--- src/rtl/kbd_pkg.sv ---
// Shared keyboard types and default typematic timing for the 25.125 MHz system clock.
package kbd_pkg;

  typedef logic [7:0] key_code_t;

  localparam key_code_t NO_KEY = 8'h00;

  // 500 ms first-repeat delay and ~30 Hz repeat rate at 25.125 MHz
  localparam int KBD_REPEAT_DELAY = 12562500;
  localparam int KBD_REPEAT_RATE  = 837500;

  typedef enum logic [1:0] {
    ST_IDLE   = 2'd0,
    ST_DELAY  = 2'd1,
    ST_REPEAT = 2'd2
  } rep_state_t;

endpackage

--- src/rtl/sync_fifo.sv ---
// Small synchronous FIFO with sticky overflow flag; head entry is read combinationally.
module sync_fifo #(
  parameter int WIDTH = 8,
  parameter int DEPTH = 8
) (
  input  logic             clk,
  input  logic             resetn,
  input  logic             push,
  input  logic [WIDTH-1:0] push_data,
  input  logic             pop,
  input  logic             clear,
  output logic [WIDTH-1:0] head,
  output logic             empty,
  output logic             full,
  output logic             overflow
);

  localparam int AW = (DEPTH > 1) ? $clog2(DEPTH) : 1;

  logic [WIDTH-1:0] mem [DEPTH];
  logic [AW:0]      wr_ptr;
  logic [AW:0]      rd_ptr;
  logic             do_push;
  logic             do_pop;

  assign empty = (wr_ptr == rd_ptr);
  assign full  = (wr_ptr[AW] != rd_ptr[AW]) && (wr_ptr[AW-1:0] == rd_ptr[AW-1:0]);

  // A pop on a full FIFO frees the head slot in the same cycle, so the push may take it.
  assign do_pop  = pop && !empty && !clear;
  assign do_push = push && (!full || do_pop) && !clear;

  always_ff @(posedge clk or negedge resetn) begin
    if (!resetn) begin
      wr_ptr   <= '0;
      rd_ptr   <= '0;
      overflow <= 1'b0;
    end else if (clear) begin
      wr_ptr   <= '0;
      rd_ptr   <= '0;
      overflow <= 1'b0;
    end else begin
      if (do_push) wr_ptr <= wr_ptr + 1'b1;
      if (do_pop)  rd_ptr <= rd_ptr + 1'b1;
      if (push && !do_push) overflow <= 1'b1;
    end
  end

  always_ff @(posedge clk) begin
    if (do_push) mem[wr_ptr[AW-1:0]] <= push_data;
  end

  assign head = empty ? '0 : mem[rd_ptr[AW-1:0]];

endmodule

--- src/rtl/key_event_queue.sv ---
// Turns the held-key word into press and typematic repeat events and queues them for the CPU.
module key_event_queue
  import kbd_pkg::*;
#(
  parameter int DEPTH        = 8,
  parameter int REPEAT_DELAY = KBD_REPEAT_DELAY,
  parameter int REPEAT_RATE  = KBD_REPEAT_RATE
) (
  input  logic        clk,
  input  logic        resetn,
  input  logic [15:0] key_in,
  input  logic        pop,
  input  logic        clear,
  output logic [15:0] data_out,
  output logic        empty,
  output logic        full,
  output logic        overflow,
  output rep_state_t  dbg_state
);

  // pop and clear are single-cycle strobes with no ready: a pop on an empty queue
  // is ignored, and an event arriving at a full queue without a pop is dropped.

  localparam int CNT_MAX = (REPEAT_DELAY > REPEAT_RATE) ? REPEAT_DELAY : REPEAT_RATE;
  localparam int CNT_W   = (CNT_MAX > 1) ? $clog2(CNT_MAX) : 1;
  localparam logic [CNT_W-1:0] DELAY_LAST = CNT_W'(REPEAT_DELAY - 1);
  localparam logic [CNT_W-1:0] RATE_LAST  = CNT_W'(REPEAT_RATE - 1);

  key_code_t        key;
  key_code_t        prev_key;
  key_code_t        push_data;
  key_code_t        head;
  logic             press;
  logic             push;
  rep_state_t       state_q;
  rep_state_t       state_d;
  logic [CNT_W-1:0] cnt_q;
  logic [CNT_W-1:0] cnt_d;
  logic             unused_hi;

  assign key       = key_in[7:0];
  assign unused_hi = ^key_in[15:8];
  assign press     = (key != NO_KEY) && (key != prev_key);
  assign dbg_state = state_q;

  always_ff @(posedge clk or negedge resetn) begin
    if (!resetn) begin
      prev_key <= NO_KEY;
      state_q  <= ST_IDLE;
      cnt_q    <= '0;
    end else begin
      prev_key <= key;
      state_q  <= state_d;
      cnt_q    <= cnt_d;
    end
  end

  always_comb begin
    state_d   = state_q;
    cnt_d     = cnt_q;
    push      = 1'b0;
    push_data = key;
    case (state_q)
      ST_IDLE: begin
        if (press) begin
          push    = 1'b1;
          cnt_d   = '0;
          state_d = ST_DELAY;
        end
      end
      ST_DELAY, ST_REPEAT: begin
        if (key == NO_KEY) begin
          cnt_d   = '0;
          state_d = ST_IDLE;
        end else if (press) begin
          // A new code restarts the delay, so a repeat never coincides with a press.
          push    = 1'b1;
          cnt_d   = '0;
          state_d = ST_DELAY;
        end else if (cnt_q == ((state_q == ST_DELAY) ? DELAY_LAST : RATE_LAST)) begin
          push      = 1'b1;
          push_data = prev_key;
          cnt_d     = '0;
          state_d   = ST_REPEAT;
        end else begin
          cnt_d = cnt_q + 1'b1;
        end
      end
      default: begin
        cnt_d   = '0;
        state_d = ST_IDLE;
      end
    endcase
  end

  sync_fifo #(
    .WIDTH (8),
    .DEPTH (DEPTH)
  ) u_fifo (
    .clk       (clk),
    .resetn    (resetn),
    .push      (push),
    .push_data (push_data),
    .pop       (pop),
    .clear     (clear),
    .head      (head),
    .empty     (empty),
    .full      (full),
    .overflow  (overflow)
  );

  assign data_out = {8'h00, head};

endmodule

--- config.mk ---
export PLATFORM = asap7
export DESIGN_NAME = key_event_queue
export DESIGN_NICKNAME = d
export VERILOG_FILES = /design/src/rtl/kbd_pkg.sv /design/src/rtl/sync_fifo.sv /design/src/rtl/key_event_queue.sv
export SDC_FILE = /design/constraint.sdc
export NUM_CORES = 1
export LEC_CHECK = 0
export BUFFER_PORTS_ARGS = -buffer_cell BUFx2_ASAP7_75t_R
export CAP_MARGIN = 25
export CORE_ASPECT_RATIO = 0.8
export CORE_MARGIN = 1.5
export CORE_UTILIZATION = 64
export CORNER = TC
export DETAILED_ROUTE_END_ITERATION = 16
export PLACE_DENSITY = 0.83
export SYNTH_ARGS = -nofsm -noshare
export SYNTH_HDL_FRONTEND = slang
export SYNTH_SLANG_ARGS = --single-unit
--- constraint.sdc ---
# times in ps, capacitances in fF
create_clock -name clk -period 975 [get_ports clk]
set_input_delay 195 -clock clk [delete_from_list [all_inputs] [get_ports clk]]
set_output_delay 195 -clock clk [all_outputs]
set_load 2 [all_outputs]
==> results of run 1 <==
path summary, 6_finish.rpt:
check / startpoint / endpoint / cells after the start
min in group asynchronous: resetn / cnt_q[17] / 1
max: u_fifo.rd_ptr[1] / data_out[6] / 5
max reg2reg: u_fifo.rd_ptr[0] / u_fifo.wr_ptr[2] / 7
min: u_fifo.mem[1][2] / u_fifo.mem[1][2] / 2
max in group asynchronous: resetn / u_fifo.wr_ptr[2] / 1
min reg2reg: u_fifo.mem[1][2] / u_fifo.mem[1][2] / 2
state kept, by name (all words and copies together), names as in the netlist:
register,cells
u_fifo.overflow,1
dbg_state,2
u_fifo.mem,64
u_fifo.wr_ptr,4
prev_key,8
cnt_q,24
u_fifo.rd_ptr,4
cell type report:
cell class	instances	area share (%)
multi-input combinational	402	47.34
sequential	107	40.55
tie	51	2.588
tap	74	2.503
inverter	48	2.452
timing repair buffer	25	2.131
clock buffer	12	2.046
clock inverter	4	0.3890
synth_stat cells, types with 2 or more instances:
cell         count
OAI21x1         25
XOR2x2           8
OR4x1           11
AO21x1          15
DFFASRHQNx1     43
AND4x1           9
AND3x1          24
NAND2x1        107
INVx1           47
OR2x2            3
DFFHQNx1        64
OR3x1           32
XOR2x1           8
NOR2x1          18
AND3x2           2
BUFx6f           4
AND2x2           9
BUFx2           25
OA211x2         35
OA21x2          79
XNOR2x2          4
AO32x1           2
BUFx3           20
power by group through the flow:
stage / Sequential (W) / Combinational, W / Clock (W)
floorplan: 0.000174 / 0.0000976 / 0
global placement: 0.000175 / 0.000108 / 0
detailed placement: 0.000176 / 0.000109 / 0
CTS: 0.000171 / 0.000109 / 0.0000814
global route: 0.000173 / 0.000115 / 0.0000848
finish: 0.000171 / 0.000110 / 0.0000809
worst reg2reg max path, delay by kind of cell, from the launching register on:
kind,cells,stage delay (ps)
xor gates and xnor gates,1,65
buffers and inverters,1,67
DFF,1,61
AOI/OAI and AO/OA,1,81
and+or+nand+nor,4,177
cell families after synthesis:
family | Yosys count | share of synthesized area, %
buf+inv | 98 | 7.765
xor+xnor | 20 | 4.042
simple gates | 222 | 24.61
other cells | 2 | 0.1064
compound gates | 160 | 20.97
flops | 107 | 42.51
per-layer routing:
metal	vias to the layer above	share of wire [%]
M1	2054	-
M2	2972	39
M3	354	47
M4	34	12
M5	0	1.3
M6	0	0
M7	-	0
stage by stage:
stage	total power, W	util (%)	setup slack (ps)
after CTS	0.0003620	68.30	357.8
after floorplan	0.0002712	-	484.4
after detailed placement	0.0002847	66.63	355.7
after global routing	0.0003728	68.30	330.1
after global placement	0.0002828	66.63	361.8
final	0.0003618	68.30	348.6
==> flow_summary.yaml, run 1 <==
sta:
  whs_ps: 64.72
  period_needed_ps: 626.4
  rsz0062_at_grt: "false"
  slew_headroom_pct: 29.31
  setup_tns_ps: 0
  worst_pin_slew_ps: 226.2
  clock.fmax_mhz: 1596
  hold_viol: 0
  finalCritPeriodShare_pct: 64.25
  skew_ps: 5.462
  setup_viol_count_final: 0
  slew_viol_final: 0
layout:
  regArea_um2: 34.96
  nets: 664
  layout-drive-gt1-share_pct: 28.66
  fillCellCount: 681
  area_growth_pct: 4.822
  final_cells: 723
  diodes: 0
  multi_input_area_um2: 40.81
  layout_common_cells: "107 x NAND2x1, 79 x OA21x2, 64 x DFFHQNx1"
  final_common_cell: "NAND2x1"
  final_cell_area_um2: 86.21
synthesis:
  synth_top_area_cell: "DFFHQNx1"
  syn_inst: 609
  syn-cell-area_um2: 82.25
  synth.area.top_cells: "DFFHQNx1 23%, DFFASRHQNx1 20%, NAND2x1 11%"
  synthArstFlopShare_pct: 40.19
  synth_top_flop_cell: "DFFHQNx1"
  ys_ff_latch: 107
  ys_seq_area_share_pct: 42.51
  ys_warn_count: 1
  synth_area_per_cell_um2: 0.1351
  synth_top_area_share_pct: 22.69
  synth.distinct_cells: 38
placed_design:
  detailed_place.area_um2: 84.11
  place.gp.congestion: 0.5545
  port_buffers: 24
  dp_cells: 707
  dp_hpwl_um: 996.8
drt:
  wirelength_mm: 1.454
  wl_m4_um: 180
  wl_m3_um: 682
  drtIter0Drc: 189
  drt-m2-wl_um: 572
  routedWlPerCell_um: 2.011
  drc: 0
  viasPerCell: 7.488
  postRouteAntennaNets: 0
  vias: 5414
  firstDrtPassIters: 4
setup_path:
  crit_path_end_kind: "primary output"
  path_class: "flop to primary output"
  cp.required_ps: 780
  critPathSlowestCell: "DFFASRHQNx1"
  critPathBufInv: 2
  start_kind: "flop"
  critical_path.max_stage_delay_ps: 121
  cp_top_family: "flip-flops"
  worstPathMaxFanout: 20
  rrSetupSlack_ps: 508
  crit_arrival_ps: 431
  path_cells: "INVx1 -> OA211x2 -> OR3x1 -> AND3x1 -> BUFx2"
floorplanning:
  coreArea_um2: 126.2
  std_cell_rows: 37
  die_y_um: 13.14
  die-area_um2: 205.9
  die_width_um: 15.67
  ioPinCount: 41
  start_util_pct: 65.15
outcome:
  status: "complete, no violations"
global_route:
  grt_max_degree: 68
  track_usage_pct: 8.676
  m2_usage_pct: 22.32
  grt_util_m4_pct: 2.942
  top_usage_layer: "M2"
  grt_pass1_vias: 4794
  overflow: 0
  grt_pass1_wl_mm: 2.356
  use_m3_pct: 16.12
clock_tree:
  cts.sinks: 107
  h-tree-depth: 3
  clk_path_buf_depth: 2
  path_clk_slew_ps: 31
  cts_resized: 0
  root_buffer: "BUFx4"
  cts_hold_buf: 0
  cts_setup_buffers: 0
  cts_made_buffers: 9
  cts_tree: "done"
  clk_latency_ps: 68
power_and_ir_drop:
  power_density_mw_per_mm2: 4196
  seqPwrFrac_pct: 47.3
  p_leak_nw: 69.06
  ir_worst_vdd_mv: 1.649
  pwr-share-clk_pct: 22.4
  switching_share_pct: 30.57
  internal_power_w: 0.0002511
  p_sw_w: 0.0001106
  p_comb_share_pct: 30.4
worst_hold_path:
  hold_class: "flop to flop"
job:
  cap_violations: 0
Note: power is estimated with default switching activity, not from simulation.
==> inputs of run 2 (changes only) <==
Settings changed: CORE_UTILIZATION 64 to 55, PLACE_DENSITY 0.83 to 0.76.
Clock period 975 ps to 560 ps, I/O delays scaled along.
==> run 2 against run 1 <==
Flip-flop and latch count unchanged; highest routed layer unchanged; power increased by 82%; clock power increased by 110%; non-clock buffer count increased by 3; combinational power increased by 75%; final cell count increased by 1.2%; setup slack got worse by 290 ps; critical endpoint unchanged; die area increased by 13%.
==> flow_summary.yaml, run 2 (same netlist as run 1, synthesis figures left out) <==
outcome:
  status: "complete, no violations"
sta:
  clock.fmax_mhz: 1990
  finalCritPeriodShare_pct: 89.72
  worst_pin_slew_ps: 232.6
  rsz0062_at_grt: "false"
  skew_ps: 5.781
  slew_headroom_pct: 27.31
  setup_viol_count_final: 0
  setup_slack_ps: 57.54
  period_needed_ps: 502.5
  hold_viol: 0
  setup_tns_ps: 0
  slew_viol_final: 0
clock_tree:
  root_buffer: "BUFx4"
  path_clk_slew_ps: 32
  cts_tree: "done"
  clk_path_buf_depth: 2
  clk_latency_ps: 69
  cts_made_buffers: 9
  cts_setup_buffers: 0
  cts_hold_buf: 0
  cts_resized: 0
  cts.sinks: 107
  h-tree-depth: 3
global_route:
  grt_pass1_vias: 4732
  grt_max_degree: 67
  grt_pass1_wl_mm: 2.325
  overflow: 0
  track_usage_pct: 7.623
layout:
  final_common_cell: "NAND2x1"
  layout-drive-gt1-share_pct: 29.14
  fillCellCount: 780
  nets: 667
  largest_reg_flops: 64
  layout_common_cells: "107 x NAND2x1, 79 x OA21x2, 64 x DFFHQNx1"
  diodes: 0
  final_core_util_pct: 59.37
  area_growth_pct: 6.080
floorplanning:
  die_y_um: 13.94
  die-area_um2: 232.3
  std_cell_rows: 40
  coreArea_um2: 147.0
  ioPinCount: 41
  start_util_pct: 55.96
  die_width_um: 16.67
drt:
  wl_m4_um: 164
  routedWlPerCell_um: 1.993
  viasPerCell: 7.492
  drtIter0Drc: 143
  drc: 0
  maxUsedRoutingLayer: "M5"
  vias: 5484
  drt-m2-wl_um: 599
  postRouteAntennaNets: 0
  firstDrtPassIters: 4
  wl_m3_um: 670
  wirelength_mm: 1.459
power_and_ir_drop:
  ir_worst_vdd_mv: 3.278
  power_density_mw_per_mm2: 7545
  p_leak_nw: 70.70
setup_path:
  crit_path_end_kind: "primary output"
  path_class: "flop to primary output"
  cp.required_ps: 448
  crit_arrival_ps: 390
  worstPathMaxFanout: 66
  start_kind: "flop"
  rrSetupSlack_ps: 140
placed_design:
  dp_hpwl_mm: 1.000
  pre_cts_ws_ps: 88.97
  place.gp.congestion: 0.5557
  port_buffers: 24
worst_hold_path:
  hold_class: "primary input to flop"
job:
  cap_violations: 0
[run 2: path summary, 6_finish.rpt]
path	from	endpoint	cells past startpoint
setup / recovery	u_fifo.rd_ptr[0]	data_out[6]	5
min in group asynchronous	resetn	cnt_q[22]	1
max in group asynchronous	resetn	u_fifo.rd_ptr[2]	1
hold reg to reg	u_fifo.mem[1][3]	u_fifo.mem[1][3]	2
hold / removal	key_in[1]	prev_key[1]	1
setup reg to reg	cnt_q[17]	cnt_q[15]	7
[run 2: stage by stage]
stage               instance area (um^2)  cells  hold WS (ps)  power [W]
finish                             87.25    732         55.25  0.0006583
CTS                                87.25    732         53.96  0.0006599
floorplan                          84.39    658         62.30  0.0004721
detailed placement                 84.55    716         65.22  0.0004952
global placement                   84.55    716         65.52  0.0004928
global route                       87.25    732         50.45  0.0006780
[run 2: layer usage]
| layer | up-vias | track usage (%) |
|---|---|---|
| M1 | 2060 | - |
| M2 | 3010 | 19.42 |
| M3 | 380 | 14.10 |
| M4 | 34 | 2.175 |
| M5 | 0 | 1.596 |
| M6 | 0 | 0 |
| M7 | - | 0 |
[run 2: layout make-up]
type / count / area [um^2] / area share, %
well taps: 80 / 2.333 / 2.674
multi-input cells: 402 / 40.81 / 46.77
inverters: 48 / 2.114 / 2.423
flip-flops and latches: 107 / 34.96 / 40.07
repair buffers: 28 / 2.100 / 2.406
clock buffers: 14 / 2.508 / 2.874
clock inverters: 2 / 0.1895 / 0.2172
tie cells: 51 / 2.231 / 2.557
[run 2: power breakdown]
| group | internal (W) | switching (W) |
|---|---|---|
| Sequential | 0.000264 | 0.0000332 |
| Combinational | 0.000108 | 0.0000830 |
| Clock | 0.0000934 | 0.0000766 |
| Total | 0.000465 | 0.000193 |
[run 2: critical path: stages, from the launching register on]
cell and delay [ps]:
DFFASRHQNx1 69, BUFx3 64, OA211x2 72, OR3x1 34, AND3x1 21, BUFx2 23
==> inputs of run 3 (changes only) <==
Settings changed: ABC_AREA from default to 1, CORE_UTILIZATION 55 to 56, PLACE_DENSITY 0.76 to 0.77.
==> run 3 against run 2 <==
Core utilization rose by 1.3 points; setup slack got worse by 14 ps; sequential share of layout area fell by 5.0 points; critical path depth rose by 1; clock power shrank 29%; first-iteration DRC count fell by 15%; hold slack worse by 4.1 ps; die area increased by 10%; via count up 14%; critical path type unchanged; largest cell class unchanged.
==> flow_summary.yaml, run 3 <==
sta:
  slew_viol_final: 0
  finalCritPeriodShare_pct: 92.19
  slew_headroom_pct: 25.79
  worst_pin_slew_ps: 237.5
  clock.fmax_mhz: 1937
  setup_tns_ps: 0
  rsz0062_at_grt: "false"
  period_needed_ps: 516.3
  hold_viol: 0
  skew_ps: 5.818
  setup_viol_count_final: 0
synthesis:
  synth_top_flop_cell: "DFFHQNx1"
  ys_warn_count: 1
  ys_ff_latch: 107
  yosysMostFrequentCell: "NOR2x1"
  synthArstFlopShare_pct: 40.19
  synth_top_area_cell: "DFFHQNx1"
  synth.distinct_cells: 36
  synth.area.top_cells: "DFFHQNx1 20%, DFFASRHQNx1 17%, NOR2x1 15%"
  syn-cell-area_um2: 94.51
  synth_common_cells: "160 x NOR2x1, 95 x INVx1, 64 x AOI21x1, 64 x DFFHQNx1, 51 x NAND2x1"
  syn_inst: 737
  ys_seq_area_share_pct: 36.99
  synth_top_area_share_pct: 19.75
  synth_area_per_cell_um2: 0.1282
global_route:
  m2_usage_pct: 22.82
  grt_pass1_wl_mm: 2.892
  use_m3_pct: 16.60
  grt_util_m4_pct: 1.989
  overflow: 0
  top_usage_layer: "M2"
  grt_pass1_vias: 5747
  track_usage_pct: 8.794
  grt_max_degree: 44
drt:
  routedWlPerCell_um: 2.074
  viasPerCell: 7.154
  vias: 6274
  firstDrtPassIters: 2
  postRouteAntennaNets: 0
  drc: 0
  drtIter0Drc: 122
  wirelength_mm: 1.819
floorplanning:
  start_util_pct: 57.59
  std_cell_rows: 42
  coreArea_um2: 164.1
  die_y_um: 14.62
  die_width_um: 17.52
  ioPinCount: 41
  die-area_um2: 256.2
setup_path:
  critical_path.max_stage_delay_ps: 96
  worstPathMaxFanout: 24
  critPathSlowestCell: "INVx1"
  crit_path_end_kind: "primary output"
  cp_top_family: "buffers and inverters"
  path_class: "flop to primary output"
  crit_path_frequent_cell: "BUFx3"
  cp.required_ps: 448
  critPathBufInv: 4
  start_kind: "flop"
  path_cells: "BUFx3 -> INVx1 -> BUFx3 -> AO21x1 -> AOI221x1 -> BUFx2"
  crit_arrival_ps: 404
clock_tree:
  clk_latency_ps: 68
  cts_hold_buf: 0
  cts_tree: "done"
  root_buffer: "BUFx4"
  clk_path_buf_depth: 2
  path_clk_slew_ps: 31
  cts.sinks: 107
  h-tree-depth: 3
  cts_resized: 0
  cts_setup_buffers: 0
  cts_made_buffers: 9
job:
  cap_violations: 0
layout:
  layout_common_cells: "160 x NOR2x1, 95 x INVx1, 64 x AOI21x1, 64 x DFFHQNx1, 51 x NAND2x1"
  regArea_um2: 34.96
  final_common_cell: "NOR2x1"
  layout-drive-gt1-share_pct: 14.75
  nets: 808
  multi_input_area_um2: 50.75
  largest_reg_flops: 64
  diodes: 0
  fillCellCount: 853
  area_growth_pct: 5.399
worst_hold_path:
  hold_class: "flop to flop"
power_and_ir_drop:
  ir_worst_vdd_mv: 2.459
  power_density_mw_per_mm2: 7454
  total_power_w: 0.0007425
  p_leak_nw: 70.07
placed_design:
  dp_hpwl_mm: 1.351
  port_buffers: 24
  place.gp.congestion: 0.5513
outcome:
  status: "complete, no violations"
==> run 3: cell count changes after synthesis, sizes merged, moves of 14 or more <==
cell / delta
OA211: -19
OR3: -14
INV: +52
OA21: -69
NAND3: +16
NAND2: -56
AO21: +30
XOR2: -16
AOI21: +63
NOR2: +146
==> run 3: report_power, final <==
part	total (W)	internal [W]	switching [W]
Combinational	0.000272	0.000110	0.000162
Clock	0.000121	0.0000397	0.0000808
Sequential	0.000350	0.000311	0.0000395
Total	0.000743	0.000460	0.000282
==> run 3: logic make-up after synthesis <==
family / count (synthesis) / synth area share (%)
AOI/OAI and AO/OA: 170 / 20.53
xor gates and xnor gates: 12 / 2.191
buffers and inverters: 143 / 9.210
DFF: 107 / 36.99
other: 2 / 0.09256
and+or+nand+nor: 303 / 30.98
==> run 3: per-stage QoR <==
| step | hold WS [ps] | cells | area, um^2 | util (%) | worst slack (ps) |
|---|---|---|---|---|---|
| detailed placement | 51.34 | 861 | 97.58 | 59.46 | 86.35 |
| global placement | 50.82 | 861 | 97.58 | 59.46 | 90.70 |
| CTS | 51.39 | 877 | 99.61 | 60.70 | 48.10 |
| floorplan | 49.53 | 786 | 96.65 | - | 162.5 |
| finish | 51.19 | 877 | 99.61 | 60.70 | 43.71 |
| global route | 52.53 | 877 | 99.61 | 60.70 | 29.80 |
==> run 3: layout make-up <==
type	count	area share, %
multi-input combinational	485	50.95
sequential	107	35.10
inverter	100	4.464
timing repair buffer	34	2.752
tap	84	2.459
tie	51	2.239
clock buffer	10	1.039
clock inverter	6	0.9953
==> run 3: path summary, 6_finish.rpt <==
path                             startpoint  depth (start not counted)               end  slack, ps
max                        u_fifo.rd_ptr[0]                          6       data_out[5]         44
min in group asynchronous            resetn                          1         cnt_q[19]         77
max in group asynchronous            resetn                          1       prev_key[1]        443
min                        u_fifo.mem[7][7]                          1  u_fifo.mem[7][7]         51
min reg2reg                u_fifo.mem[7][7]                          1  u_fifo.mem[7][7]         51
max reg2reg                u_fifo.rd_ptr[1]                         10  u_fifo.mem[4][5]        133
==> run 3: layer usage <==
layer | vias to the layer above | wire length (um) | part of all wire (%)
M1 | 2387 | - | -
M2 | 3497 | 757 | 42
M3 | 363 | 850 | 47
M4 | 27 | 185 | 10
M5 | 0 | 25 | 1.4
M6 | 0 | 0 | 0
M7 | - | 0 | 0
